`config.mk`:
```
export PLATFORM = ihp-sg13g2
export DESIGN_NAME = alu_issue
export DESIGN_NICKNAME = d
export VERILOG_FILES = /design/src/rtl/alu_issue.sv
export SDC_FILE = /design/constraint.sdc
export NUM_CORES = 1
export LEC_CHECK = 0
export BUFFER_PORTS_ARGS = -buffer_cell sg13g2_buf_2
export CAP_MARGIN = 10
export CORE_ASPECT_RATIO = 0.8
export CORE_MARGIN = 22
export CORE_UTILIZATION = 58
export DETAILED_ROUTE_END_ITERATION = 12
export PLACE_DENSITY_LB_ADDON = 0.15
export SLEW_MARGIN = 20
export SYNTH_ARGS = -nofsm -noshare
export SYNTH_HDL_FRONTEND = slang
export SYNTH_SLANG_ARGS = --single-unit
```
`constraint.sdc`:
```
create_clock -name clk -period 2.3 [get_ports clk]
set_input_delay 0.46 -clock clk [delete_from_list [all_inputs] [get_ports clk]]
set_output_delay 0.46 -clock clk [all_outputs]
set_load 0.01 [all_outputs]
```
`src/rtl/alu_issue.sv`:
```
// ============================================================================
// alu_issue : RV32I execute-stage issue register feeding the ALU operands/op
//             through a valid/ready stage with a 2-entry skid buffer.
// Revision  : 1.0
// ============================================================================
`default_nettype none

module alu_issue #(
  parameter int XLEN = 32
) (
  input  logic            clk,
  input  logic            rst_n,
  input  logic            flush,
  input  logic            in_valid,
  output logic            in_ready,
  input  logic [31:0]     in_instr,
  input  logic [XLEN-1:0] in_pc,
  input  logic [XLEN-1:0] in_rs1,
  input  logic [XLEN-1:0] in_rs2,
  output logic            out_valid,
  input  logic            out_ready,
  output logic [XLEN-1:0] alu_in_0,
  output logic [XLEN-1:0] alu_in_1,
  output logic [3:0]      alu_op,
  output logic            illegal
);

  localparam logic [3:0] ALU_ADD    = 4'd0;
  localparam logic [3:0] ALU_SUB    = 4'd1;
  localparam logic [3:0] ALU_LSL    = 4'd2;
  localparam logic [3:0] ALU_LT     = 4'd3;
  localparam logic [3:0] ALU_LTU    = 4'd4;
  localparam logic [3:0] ALU_XOR    = 4'd5;
  localparam logic [3:0] ALU_LSR    = 4'd6;
  localparam logic [3:0] ALU_ASR    = 4'd7;
  localparam logic [3:0] ALU_OR     = 4'd8;
  localparam logic [3:0] ALU_AND    = 4'd9;
  localparam logic [3:0] ALU_PASS_1 = 4'd10;

  localparam logic [6:0] OPC_OP     = 7'b0110011;
  localparam logic [6:0] OPC_OPIMM  = 7'b0010011;
  localparam logic [6:0] OPC_LUI    = 7'b0110111;
  localparam logic [6:0] OPC_AUIPC  = 7'b0010111;
  localparam logic [6:0] OPC_LOAD   = 7'b0000011;
  localparam logic [6:0] OPC_STORE  = 7'b0100011;
  localparam logic [6:0] OPC_BRANCH = 7'b1100011;
  localparam logic [6:0] OPC_JAL    = 7'b1101111;
  localparam logic [6:0] OPC_JALR   = 7'b1100111;

  localparam logic [6:0] F7_ZERO = 7'b0000000;
  localparam logic [6:0] F7_ALT  = 7'b0100000;

  typedef struct packed {
    logic [XLEN-1:0] in_0;
    logic [XLEN-1:0] in_1;
    logic [3:0]      op;
    logic            ill;
  } entry_t;

  logic [6:0]  opc;
  logic [2:0]  f3;
  logic [6:0]  f7;
  logic [31:0] imm_i;
  logic [31:0] imm_s;
  logic [31:0] imm_u;
  logic [3:0]  base_op;
  logic        bad;
  entry_t      dec;

  assign opc   = in_instr[6:0];
  assign f3    = in_instr[14:12];
  assign f7    = in_instr[31:25];
  assign imm_i = {{20{in_instr[31]}}, in_instr[31:20]};
  assign imm_s = {{20{in_instr[31]}}, in_instr[31:25], in_instr[11:7]};
  assign imm_u = {in_instr[31:12], 12'h000};

  // funct3 mapping shared by OP and OP-IMM; the alternate f7 forms are patched below
  always_comb begin
    base_op = ALU_ADD;
    case (f3)
      3'b000:  base_op = ALU_ADD;
      3'b001:  base_op = ALU_LSL;
      3'b010:  base_op = ALU_LT;
      3'b011:  base_op = ALU_LTU;
      3'b100:  base_op = ALU_XOR;
      3'b101:  base_op = ALU_LSR;
      3'b110:  base_op = ALU_OR;
      default: base_op = ALU_AND;
    endcase
  end

  always_comb begin
    dec     = '0;
    dec.op  = ALU_ADD;
    bad     = 1'b0;
    case (opc)
      OPC_OP: begin
        dec.in_0 = in_rs1;
        dec.in_1 = in_rs2;
        if (f7 == F7_ZERO)                    dec.op = base_op;
        else if (f7 == F7_ALT && f3 == 3'b000) dec.op = ALU_SUB;
        else if (f7 == F7_ALT && f3 == 3'b101) dec.op = ALU_ASR;
        else                                   bad    = 1'b1;
      end
      OPC_OPIMM: begin
        dec.in_0 = in_rs1;
        dec.in_1 = XLEN'($signed(imm_i));
        dec.op   = base_op;
        if (f3 == 3'b001 || f3 == 3'b101) begin
          dec.in_1 = XLEN'(in_instr[24:20]);
          if (f3 == 3'b101 && f7 == F7_ALT) dec.op = ALU_ASR;
          else if (f7 != F7_ZERO)           bad    = 1'b1;
        end
      end
      OPC_LUI: begin
        dec.in_1 = XLEN'($signed(imm_u));
        dec.op   = ALU_PASS_1;
      end
      OPC_AUIPC: begin
        dec.in_0 = in_pc;
        dec.in_1 = XLEN'($signed(imm_u));
      end
      OPC_LOAD: begin
        dec.in_0 = in_rs1;
        dec.in_1 = XLEN'($signed(imm_i));
      end
      OPC_STORE: begin
        dec.in_0 = in_rs1;
        dec.in_1 = XLEN'($signed(imm_s));
      end
      OPC_BRANCH: begin
        dec.in_0 = in_rs1;
        dec.in_1 = in_rs2;
        case (f3[2:1])
          2'b00:   dec.op = ALU_SUB;
          2'b10:   dec.op = ALU_LT;
          2'b11:   dec.op = ALU_LTU;
          default: bad    = 1'b1;
        endcase
      end
      OPC_JAL, OPC_JALR: begin
        dec.in_0 = in_pc;
        dec.in_1 = XLEN'(4);
      end
      default: bad = 1'b1;
    endcase
    if (bad) begin
      dec     = '0;
      dec.op  = ALU_ADD;
      dec.ill = 1'b1;
    end
  end

  entry_t m_q, m_d;
  entry_t s_q, s_d;
  logic   m_valid_q, m_valid_d;
  logic   s_valid_q, s_valid_d;
  logic   in_ready_q, in_ready_d;
  logic   push;
  logic   m_free;

  assign push   = in_valid & in_ready_q;
  assign m_free = ~m_valid_q | out_ready;

  // S is only ever filled while M is held, so refilling M prefers S over the input
  always_comb begin
    m_d       = m_q;
    s_d       = s_q;
    m_valid_d = m_valid_q;
    s_valid_d = s_valid_q;
    if (flush) begin
      m_valid_d = 1'b0;
      s_valid_d = 1'b0;
    end else if (m_free) begin
      if (s_valid_q) begin
        m_d       = s_q;
        m_valid_d = 1'b1;
        s_valid_d = 1'b0;
      end else if (push) begin
        m_d       = dec;
        m_valid_d = 1'b1;
      end else begin
        m_valid_d = 1'b0;
      end
    end else if (push) begin
      s_d       = dec;
      s_valid_d = 1'b1;
    end
    in_ready_d = ~s_valid_d;
  end

  always_ff @(posedge clk) begin
    if (!rst_n) begin
      m_q        <= '0;
      s_q        <= '0;
      m_valid_q  <= 1'b0;
      s_valid_q  <= 1'b0;
      in_ready_q <= 1'b1;
    end else begin
      m_q        <= m_d;
      s_q        <= s_d;
      m_valid_q  <= m_valid_d;
      s_valid_q  <= s_valid_d;
      in_ready_q <= in_ready_d;
    end
  end

  assign in_ready  = in_ready_q;
  assign out_valid = m_valid_q;
  assign alu_in_0  = m_q.in_0;
  assign alu_in_1  = m_q.in_1;
  assign alu_op    = m_q.op;
  assign illegal   = m_q.ill;

endmodule

`default_nettype wire

```
# --- Word level (Yosys, flattened, before mapping) ---
# Cells that the tools add are included.
classes:
  n_reduce_logical: 18
  mul: 0
  addsub: 0
  muxes: 26
  div: 0
  n_shift: 0
  magnitude_cmp: 0
  bitwise: 7
  eq_ne: 18
ops:
  columns: ["operator", "count"]
  rows:
  - ["two-way mux 69 bit", 3]
  - ["case mux 32 bit (6 select lines)", 1]
  - ["case mux 32 bit (2 select lines)", 1]
  - ["two-way mux 36 bit", 1]
  - ["== test 7 x 6 -> 1 bit, second input constant", 4]
  - ["case mux 4 bit (7 select lines)", 1]
  - ["== test 7 bit, second input constant", 3]
  - ["case mux 4 bit (4 select lines)", 1]
  - ["== test 7 x 5 -> 1 bit, second input constant", 2]
  - ["two-way mux 1 bit", 12]
  - ["== test 3 bit, second input constant", 3]
  - ["case mux 3 bit (3 select lines)", 1]
  - ["two-way mux 4 bit", 2]
  - ["OR reduction 2 bit", 4]
  - ["== test 7 x 2 -> 1 bit, second input constant", 1]
  - ["logical NOT 7 bit", 1]
  - ["nonzero test 7 bit", 1]
  - ["== test 3 x 2 -> 1 bit, second input constant", 2]
  - ["two-way mux 3 bit", 2]
  - ["AND reduction 3 bit", 2]
  - ["OR reduction 3 bit", 2]
  - ["OR reduction 6 bit", 1]
  - ["NOT 1 bit", 5]
  - ["OR reduction 5 bit", 1]
  - ["10 further kinds", 12]
word_totals:
  rom_bits: 0
  n_memories: 0
  word_cells: 80
  ramBits: 0
  register_bits: 141
  latchBits: 0
  input_bits: 133
  output_inout_bits: 71

# --- Depth between registers and ports, before layout ---
# Gate-level depths: netlist of the first run.
depth:
  word_depth: 9
  ltp_mapped: 10
  ltp_nobuf: 6

# --- Least setup slack after synthesis of the first run ---
# Ideal clock, no wire load.
synth_path:
  kind: "in2reg"
  from: "in in_instr[3]"
  to: "reg s_q[6] in the netlist's numbering"
  setup_time_ps: 129
  path_stages: 10
  slack_ps: 677
  arrival_time_ps: 1494
  required_time_ps: 2171
  n_path_buf: 4
  path_cell_list: "nand3b_1 buf_2 nor3_2 nor2_1 a221oi_1 buf_2 nand3_1 buf_4 buf_8 o21ai_1"
synth_via:
  elab_chain_cells: 4
  elab_cells_between_ends: 16
synth_lines:
  columns: ["element", "line_no", "rtl"]
  rows:
  - ["from (decl)", "16", "input logic [31:0] in_instr,"]
  - ["== test 7 bit, or another cell as far along", "96", "case (opc)"]
  - ["OR reduction 6 bit (no line) or OR reduction 2 bit (tied branches)", null, null]
  - ["case mux 1 bit (4 select lines) or case mux 32 bit (6 select lines) (tied branches)", "96", null]
  - ["two-way mux 69 bit *", "147", "if (bad) begin"]
  - ["to (signal assigned)", "195", "s_q <= '0;"]
  - ["to (signal assigned)", "201", "s_q <= s_d;"]
  - ["to (decl)", "155", "entry_t s_q, s_d;"]
# Every way passes the cells marked *; elsewhere a longest branch is shown, timed or not.
# A chain may end at the register's enable or synchronous reset.

# --- Final worst setup path of the first run ---
layout_path:
  from: "in in_instr[3]"
  to: "reg m_q, in the netlist alu_in_0[2]"
layout_via:
  elab_chain_cells: 6
  elab_cells_between_ends: 17
layout_lines:
  columns: ["element", "line_no", "rtl"]
  rows:
  - ["== test 7 bit, or another cell as far along", "96", null]
  - ["OR reduction 6 bit (no line), or another cell as far along", null, null]
  - ["case mux 1 bit (4 select lines) or case mux 32 bit (2 select lines) (tied branches)", "96", null]
  - ["two-way mux 69 bit *", "147", null]
  - ["two-way mux 69 bit *", "179", "end else if (push) begin"]
  - ["two-way mux 69 bit *", "175", "if (s_valid_q) begin"]
  - ["to (signal assigned)", "200", "m_q <= m_d;"]
  - ["to (decl)", "154", "entry_t m_q, m_d;"]
# Every way passes the cells marked *; elsewhere a longest branch is shown, timed or not. The select of a mux whose other input is x is not followed.

==> reports/results.txt, run 1 <==
Status: finished, violations left
Failing checks: max-fanout violations
Cell variety after synth: 31
H-tree levels: 5
Worst skew pair latency: 370 ps
Port Buffers: 203
# placed instances: 1,202
Worst Hold End: s_q[50]
Synth area leaders: dfrbpq_1 (52%), o21ai_1 (9.9%), a21oi_1 (8.1%), a22oi_1 (7.1%), nand2_1 (5.0%)
Kind of critical path: in2reg
Unrepaired setup endpoints after global routing: false
Reg clk slew, reported paths: 20 ps
Worst reg2reg path startpoint: s_valid_q
CP endpoint kind: flip-flop
Initial DRC Count: 427
Max-fanout violation count: 1
# rows: 35
Die ar.: 38,000 sq um
Leakage: 409 nW
Reg2reg end: alu_in_0[4]
CTS Sinks: 141
Hold path start: s_q[50]
Seq/Total Area, Yosys: 0.523
Synth Area per Inst: 16.1 sq um
Clock tree root buffer cell: buf_8
Remaining DRCs: 0
Synth Flop Type: dfrbpq_1
Max VDD drop: 0.0118 V
Synth top area share: 0.523
Hold Vio Cnt, Final: 0
CP Launch Type: primary input
Maximum number of pins on one net before global-route repair: 17
Hold WC Path Type: reg2reg
Vias per cell: 5.83
Worst Path Arrival: 2030 ps
PwrDens: 383 nW/um^2
Max Freq: 0.557 GHz
Via count: 7,369
Slew Limit Fails: 0
Initial Utilization: 0.592
Fin Setup TNS: 0 ps
Dpl hpwl: 26,300 um
Tot Pwr: 0.00680 W
Post-DR wirelength/cell: 26.9 um
Minimum clock period: 1800 ps
DRT Pass-1 Iters: 5
IO Pins: 204
CTS buffer count: 49
Final Non-Filler Cells: 1,264
Post-CTS Resized: 0
Depth of the most critical reg-to-reg path: 7
CTS tree: done
Fin util: 0.797
Relative slew slack: 0.798
Hold Path Cell Cnt: 2
Number of nets in the layout: 1,386
Clock Skews: 14.6 ps
Gr ovfl total: 0
Number of post-CTS setup repair buffers: 0
FF+latch area: 6910 sq um
# hold bufs at CTS: 0
Die Y: 179 um
Antenna violations before repair: 0
Flop2flop setup slack: 760 ps
Total GRT Usage: 0.116
Inserted Diodes: 0
Final setup vio count: 0
CP Max Fanout: 8
Area of the multi-input gates: 5470 sq um
Share of post-route cells with drive strength above 1: 0.211
WL final: 34,000 um
Max clock buf depth: 3
Tightest Pin Transition: 507 ps
N_taps: 0
Final Cycle Share: 0.781
Core area: 22,300 sq um
Mapped Area: 13,200 sq um
Die W: 213 um
Flops & latches, synth: 141
Max-Cap Viols: 0
Dominant cell type by area after synthesis: dfrbpq_1
Synth-to-Final Area Change: 34.6%
Yosys warns: 1
Filler Cell Count: 946
Vias in the first global route: 7,473
First-pass GRT wire length: 50,600 um
Final ANT Viol Nets: 0
Critical Path RT: 2540 ps
GP Congestion: 0.576
Post-Synthesis Cells: 822
how the worst max path moves through the flow:
stage / from / endpoint / slack (ps) / cells after the start
CTS: in_instr[3] / alu_in_0[2] / 540 / 10
global placement: in_instr[3] / s_q[41] / 240 / 9
detailed placement: in_instr[3] / alu_in_0[2] / 190 / 10
floorplan: in_instr[3] / s_q[6] / 680 / 10
finish: in_instr[3] / alu_in_0[2] / 500 / 10
global route: in_instr[3] / alu_in_0[2] / 420 / 10
cells by family after synthesis:
group           synth area share
compound gates             0.262
simple gates               0.152
flops                      0.523
buf+inv                   0.0615
xor+xnor                 0.00110
other cells             0.000550
metrics by stage:
step	cell area [sq um]	setup WS (ps)	hold slack, ps
after floorplan	14200	677	263
after global placement	16200	243	272
after detailed placement	16200	193	277
after CTS	17800	544	284
after global routing	17800	415	300
final	17800	503	283
cells in the mapped netlist (all sizes together), types with 3 or more instances:
library cell,count
nand4,5
nor2,8
nor2b,14
nand3,11
inv,8
a22oi,86
a221oi,3
dfrbpq,141
nand2b,51
and2,27
buf,82
nor3,9
nand3b,3
nand2,91
a21oi,118
a21o,8
o21ai,144
flip-flops by register name, indices dropped and copies added, names as in the netlist:
| signal | count |
|---|---|
| s_q | 69 |
| alu_in_0 | 32 |
| alu_in_1 | 32 |
| alu_op | 4 |
| illegal | 1 |
| in_ready | 1 |
| out_valid | 1 |
| s_valid_q | 1 |
cells in the final DEF, fill, tap and decap left out, drive strengths merged, types with 14 or more instances in the layout:
cell type and n:
buf 371, o21ai 144, inv 21, tiehi 141, nor2b 14, and2 27
a21oi 118, dfrbpq 141, a22oi 86, nand2b 51, nand2 91
layout make-up:
cell class	count	share of cell area
inverters	8	0.00245
flip-flops and latches	141	0.389
repair buffers	322	0.155
tie cells	141	0.0576
clock inverters	13	0.00398
multi-input cells	590	0.308
clock buffers	49	0.0846
critical path, cell delays in order:
cell      delay (ps)
buf_2             60
nand3b_1         290
nor3_2           170
buf_1            200
a21o_1           200
buf_4            140
buf_1            180
a22oi_1          130
nand2b_1         120
a21oi_1           90
power by group:
group	total, W	internal, W	switching, W
Clock	0.00297	0.00208	0.000898
Sequential	0.00343	0.00341	0.0000244
Combinational	0.000399	0.000164	0.000235
layer usage:
layer   routed length, um  track usage
Metal2              17600        0.293
Metal3              15200        0.186
Metal4               1110            0
Metal5                 29            0
No activity file was read; power rests on OpenSTA's default activity.
==> run 2, diff against run 1 <==
ABC_AREA = 1   (was unset)
CORE_UTILIZATION = 55   (was 58)
clock period = 1.85 ns   (was 2.3 ns; I/O delays follow)
==> run 2 against run 1 <==
The flow still finishes with violations (max-fanout violations); non-clock buffer count up 19; cell area up 7.9%; area after synthesis increased by 11%; synthesized cell count increased by 17%.
==> reports/results.txt, run 2 <==
Status: finished, violations left
Failing checks: max-fanout violations
Depth of the most critical reg-to-reg path: 7 (unchanged)
Tot Pwr: 0.00854 W (+26%)
Synth area leaders: dfrbpq_1 (47%), a21oi_1 (9.4%), o21ai_1 (9.1%), nand2_1 (5.3%), a22oi_1 (3.8%)
Total GRT Usage: 0.110 (-0.00629)
Maximum number of pins on one net before global-route repair: 17 (unchanged)
Synth Area per Inst: 15.3 sq um (-5.0%)
DP Area: 17,600 sq um (+8.6%)
Gr ovfl total: 0 (unchanged)
Die ar.: 43,100 sq um (+13%)
Final ANT Viol Nets: 0 (unchanged)
CTS Sinks: 141 (unchanged)
# hold bufs at CTS: 0 (unchanged)
Synth-to-Final Area Change: 30.4%
Share of post-route cells with drive strength above 1: 0.276 (+0.0651)
CP Launch Type: primary input
Post-CTS Resized: 0 (unchanged)
N_taps: 0 (unchanged)
Hold Path Cell Cnt: 4 (+2)
Synth Flop Type: dfrbpq_1
Core area: 26,200 sq um (+18%)
DRT Pass-1 Iters: 4 (-1)
Critical Path RT: 2090 ps (-450 ps)
Die W: 227 um (+6.6%)
Commonest non-fill, non-tap cells in the layout: buf_2 (218), a21oi_1 (153), o21ai_1 (147), dfrbpq_1 (141), tiehi (141)
H-tree levels: 5 (unchanged)
Post-DR wirelength/cell: 25.1 um (-6.5%)
Max VDD drop: 0.0197 V (+67%)
Relative slew slack: 0.880 (+0.0822)
WL final: 35,600 um (+4.7%)
Number of nets in the layout: 1,537 (+11%)
Yosys warns: 1 (unchanged)
Inserted Diodes: 0 (unchanged)
Tightest Pin Transition: 301 ps (-206 ps)
Antenna violations before repair: 0 (unchanged)
CTS buffer count: 49 (unchanged)
Vias per cell: 5.55 (-4.7%)
Initial DRC Count: 438 (+2.6%)
Slew Limit Fails: 0 (unchanged)
Kind of critical path: in2reg
Worst skew pair latency: 370 ps (about the same)
Flops & latches, synth: 141 (unchanged)
# rows: 38 (+8.6%)
CP endpoint kind: flip-flop
Vias in the first global route: 8,188 (+9.6%)
Final Cell Area: 19,200 sq um (+7.9%)
Seq/Total Area, Yosys: 0.470 (-0.0533)
Die Y: 190 um (+6.3%)
Worst Path Arrival: 1630 ps (-400 ps)
Max-fanout violation count: 1 (unchanged)
Count leader, synth: a21oi_1
Cell variety after synth: 27 (-13%)
Hold Vio Cnt, Final: 0 (unchanged)
Final setup vio count: 0 (unchanged)
Filler Cell Count: 1,286 (+36%)
First-pass GRT wire length: 55,100 um (+8.9%)
Top cells by count, synth: a21oi_1 (153), o21ai_1 (147), dfrbpq_1 (141), nand2_1 (107), buf_1 (54)
Clock Skews: 5.75 ps (-8.81 ps)
Metal2 wire length: 18,600 um (+5.7%)
Reg clk slew, reported paths: 20 ps (about the same)
PwrDens: 446 nW/um^2 (+16%)
Largest Register: s_q
Dominant cell type by area after synthesis: dfrbpq_1
Max Freq: 0.721 GHz
Remaining DRCs: 0 (unchanged)
Dpl hpwl: 28,200 um (+7.3%)
Fin util: 0.732 (-0.0657)
Routed Metal3 length: 15,900 um (+4.3%)
Leakage: 552 nW (+35%)
Via count: 7,859 (+6.6%)
Fin Setup TNS: 0 ps (unchanged)
Metal4 WL post-DR: 1060 um (-4.8%)
Minimum clock period: 1390 ps
Port Buffers: 203 (unchanged)
Number of post-CTS setup repair buffers: 0 (unchanged)
Mapped Area: 14,700 sq um (+11%)
CTS tree: done
Clock tree root buffer cell: buf_8
Hold WC Path Type: in2reg
Post-Synthesis Cells: 963 (+17%)
IO Pins: 204 (unchanged)
CP Max Fanout: 6 (-2)
Synth top area share: 0.470 (-0.0533)
Max-Cap Viols: 0 (unchanged)
GP Congestion: 0.552 (-4.1%)
Max reg flops: 69 (unchanged)
Initial Utilization: 0.561 (-0.0313)
Max clock buf depth: 3 (unchanged)
Final Cycle Share: 0.750
Leading cell type in the layout, fill and taps excluded: buf_2
Unrepaired setup endpoints after global routing: false
==> run 2: changes by cell type after synthesis, moves of 26 or more <==
cell / delta
a22oi_1: -35
a21oi_2: +31
nand3_1: +34
a21oi_1: +35
and2_1: -26
nand2_2: +36
nand2b_1: -44
nor2_2: +42
nor2_1: +32
==> run 2: kinds of logic (layout without fill, tap and decap cells) <==
| logic type | after synthesis | in the layout | share of synthesized area |
|---|---|---|---|
| AOI/OAI and AO/OA | 382 | 382 | 0.254 |
| buffers and inverters | 116 | 428 | 0.0834 |
| DFF | 141 | 141 | 0.470 |
| other | 1 | 141 | 0.000494 |
| and+or+nand+nor | 323 | 323 | 0.192 |
==> run 2: final cells by class <==
| type | count | area [sq um] | area share |
|---|---|---|---|
| Inverter | 25 | 156 | 0.00814 |
| Timing Repair Buffer | 341 | 2950 | 0.154 |
| Multi-Input combinational cell | 705 | 6550 | 0.342 |
| Sequential cell | 141 | 6910 | 0.360 |
| Clock buffer | 49 | 1500 | 0.0785 |
| Tie cell | 141 | 1020 | 0.0534 |
| Clock inverter | 13 | 70.8 | 0.00369 |
==> run 2: final timing paths <==
path               startpoint           end  slack, ps
hold reg to reg   alu_in_1[3]   alu_in_1[3]        330
hold / removal          flush     out_valid        250
setup / recovery  in_instr[5]  alu_in_0[24]        460
setup reg to reg    s_valid_q   alu_in_1[4]        470
==> run 2: where the power goes <==
part | internal, W | switching (W)
clock network | 0.00258 | 0.00114
logic | 0.000209 | 0.000313
registers | 0.00426 | 0.0000383
total | 0.00705 | 0.00149
==> run 2: per-layer routing <==
layer,track usage,part of all wire
Metal2,0.274,0.52
Metal3,0.175,0.45
Metal4,0.00235,0.030
Metal5,0,0
==> run 2: critical path: stages <==
cell and delay [ps]:
buf_2 120, inv_8 40, nor2_2 80, nand2_2 100, nor2b_2 80, nor2_1 70, nand2_2 40, nand2_2 60
nand2b_2 170, buf_1 160, buf_2 140, nor2_2 80, nand2_2 60, a21oi_2 60
==> run 2: stage by stage <==
step                cells  hold slack [ps]  worst slack [ps]
floorplan            1103              310               495
global placement     1353              320               186
detailed placement   1353              319               100
CTS                  1415              240               442
global route         1415              258               338
finish               1415              253               463
==> run 3, diff against run 2 <==
CORE_UTILIZATION = 50   (was 55)
clock period = 1.2 ns   (was 1.85 ns; I/O delays follow)
==> run 3 against run 2 <==
The run still ends with max-fanout violations unresolved; critical endpoint is now alu_in_1[22]; total power rose by 55%; combinational power is 72% higher; core utilization decreased by 3.0 points; first-iteration DRC count fell by 8.0%; via count is 2.0% higher; highest routed layer unchanged; clock-buffer cell count is the same; flip-flop and latch count unchanged; largest cell class unchanged; register-to-register slack worse by 380 ps; cell area up 6.0%; clock skew up 9.3 ps.
==> reports/results.txt, run 3 (synthesis results as in run 2) <==
PwrDens: 653 nW/um^2 (+47%)
Antenna violations before repair: 0 (unchanged)
Dpl hpwl: 29,100 um (+3.3%)
# placed instances: 1,421 (+5.0%)
Gr ovfl total: 0 (unchanged)
Final Cycle Share: 0.924
GP Congestion: 0.552 (about the same)
Die ar.: 46,500 sq um (+7.8%)
Fin util: 0.702 (-0.0298)
H-tree levels: 5 (unchanged)
IO Pins: 204 (unchanged)
First-pass GRT wire length: 56,100 um (+1.9%)
Largest Register: s_q
Final Non-Filler Cells: 1,483 (+4.8%)
WL final: 36,300 um (+2.1%)
Inserted Diodes: 0 (unchanged)
CP endpoint kind: flip-flop
Unrepaired setup endpoints after global routing: false
Max-fanout violation count: 1 (unchanged)
CP Max Fanout: 6 (unchanged)
Final ANT Viol Nets: 0 (unchanged)
Initial Utilization: 0.507 (-0.0534)
Relative slew slack: 0.918 (+0.0385)
Max reg flops: 69 (unchanged)
Clock Skews: 15.0 ps (+9.28 ps)
Initial DRC Count: 403 (-8.0%)
CTS Sinks: 141 (unchanged)
Minimum clock period: 1110 ps
Remaining DRCs: 0 (unchanged)
Max VDD drop: 0.0116 V (-41%)
Top sig layer: Metal4
Port Buffers: 203 (unchanged)
Metal4 WL post-DR: 869 um (-18%)
Vias in the first global route: 8,465 (+3.4%)
Status: finished, violations left
Final setup vio count: 0 (unchanged)
Hold WC Path Type: in2reg
Die W: 236 um (+3.9%)
Number of post-CTS setup repair buffers: 0 (unchanged)
Max-Cap Viols: 0 (unchanged)
Number of nets in the layout: 1,605 (+4.4%)
# rows: 40 (+5.3%)
Share of post-route cells with drive strength above 1: 0.314 (+0.0379)
Leading cell type in the layout, fill and taps excluded: buf_2
Clock tree root buffer cell: buf_8
Core area: 29,000 sq um (+11%)
Maximum number of pins on one net before global-route repair: 17 (unchanged)
CTS tree: done
Failing checks: max-fanout violations
Kind of critical path: reg2reg
Hold Vio Cnt, Final: 0 (unchanged)
Slew Limit Fails: 0 (unchanged)
Max Freq: 0.902 GHz
Metal2 wire length: 19,100 um (+2.8%)
Critical Path RT: 1450 ps (-640 ps)
Max clock buf depth: 3 (unchanged)
CP Launch Type: flip-flop
Leakage: 679 nW (+23%)
Worst Path Arrival: 1350 ps (-280 ps)
Routed Metal3 length: 16,300 um (+2.7%)
Total GRT Usage: 0.104 (-0.00616)
Via count: 8,013 (+2.0%)
DRT Pass-1 Iters: 4 (unchanged)
Vias per cell: 5.40 (-2.7%)
CTS buffer count: 49 (unchanged)
Synth-to-Final Area Change: 38.3%
Tightest Pin Transition: 205 ps (-96.6 ps)
N_taps: 0 (unchanged)
Die Y: 197 um (+3.8%)
Post-DR wirelength/cell: 24.5 um (-2.5%)
Commonest non-fill, non-tap cells in the layout: buf_2 (247), a21oi_1 (153), o21ai_1 (147), dfrbpq_1 (141), tiehi (141)
Worst skew pair latency: 370 ps (about the same)
Reg clk slew, reported paths: 30 ps (about the same)
# hold bufs at CTS: 0 (unchanged)
## run 3: cell count changes in the layout (fill, tap and decap cells not counted), sizes merged
cell,change
buf,+68
## run 3: what timing repair did
item | in CTS | in global routing
hold endpoints to repair | 0 | 0
setup endpoints to repair | 0 | 9
resized for setup | 0 | 4
## run 3: final cells by class
cell class / count / area, sq um
fillers: 1446 / 8640
flip-flops and latches: 141 / 6910
multi-input cells: 705 / 6560
repair buffers: 409 / 4100
clock buffers: 49 / 1500
tie cells: 141 / 1020
inverters: 25 / 156
clock inverters: 13 / 70.8
## run 3: layer usage
metal	up-vias	GRT usage
Metal5	-	0
Metal1	4335	-
Metal3	139	0.172
Metal2	3539	0.250
Metal4	0	0.000378
## run 3: critical path, cell delays in order, from the launching register on
cell and delay [ps]:
dfrbpq_1 190, a21oi_1 90, nor3_1 100, buf_2 120, inv_2 70, buf_2 120
buf_1 120, a21oi_1 100, a21oi_1 90
## run 3: worst paths after layout
path            start            to  slack (ps)  depth (start not counted)
max          in_ready  alu_in_1[22]          90                          8
min             flush     out_valid          70                          4
max reg2reg  in_ready  alu_in_1[22]          90                          8
min reg2reg   s_q[37]   alu_in_0[0]         330                          2
## run 3: power breakdown
group	internal, W	switching, W
Sequential	0.00657	0.0000580
Clock	0.00398	0.00176
Combinational	0.000400	0.000498
## run 3: metrics by stage
step	cell area [sq um]	setup TNS, ps	worst slack, ps	hold WS, ps	total power [W]
5_1_grt	20300	0	1.43	49.6	0.0136
2_1_floorplan	15700	-729	-24.6	310	0.00710
6_report	20300	0	90.8	70.0	0.0133
4_1_cts	20300	0	41.1	37.3	0.0133
3_5_place_dp	18700	-27430	-338	321	0.00757
3_3_place_gp	18700	-22180	-229	318	0.00755
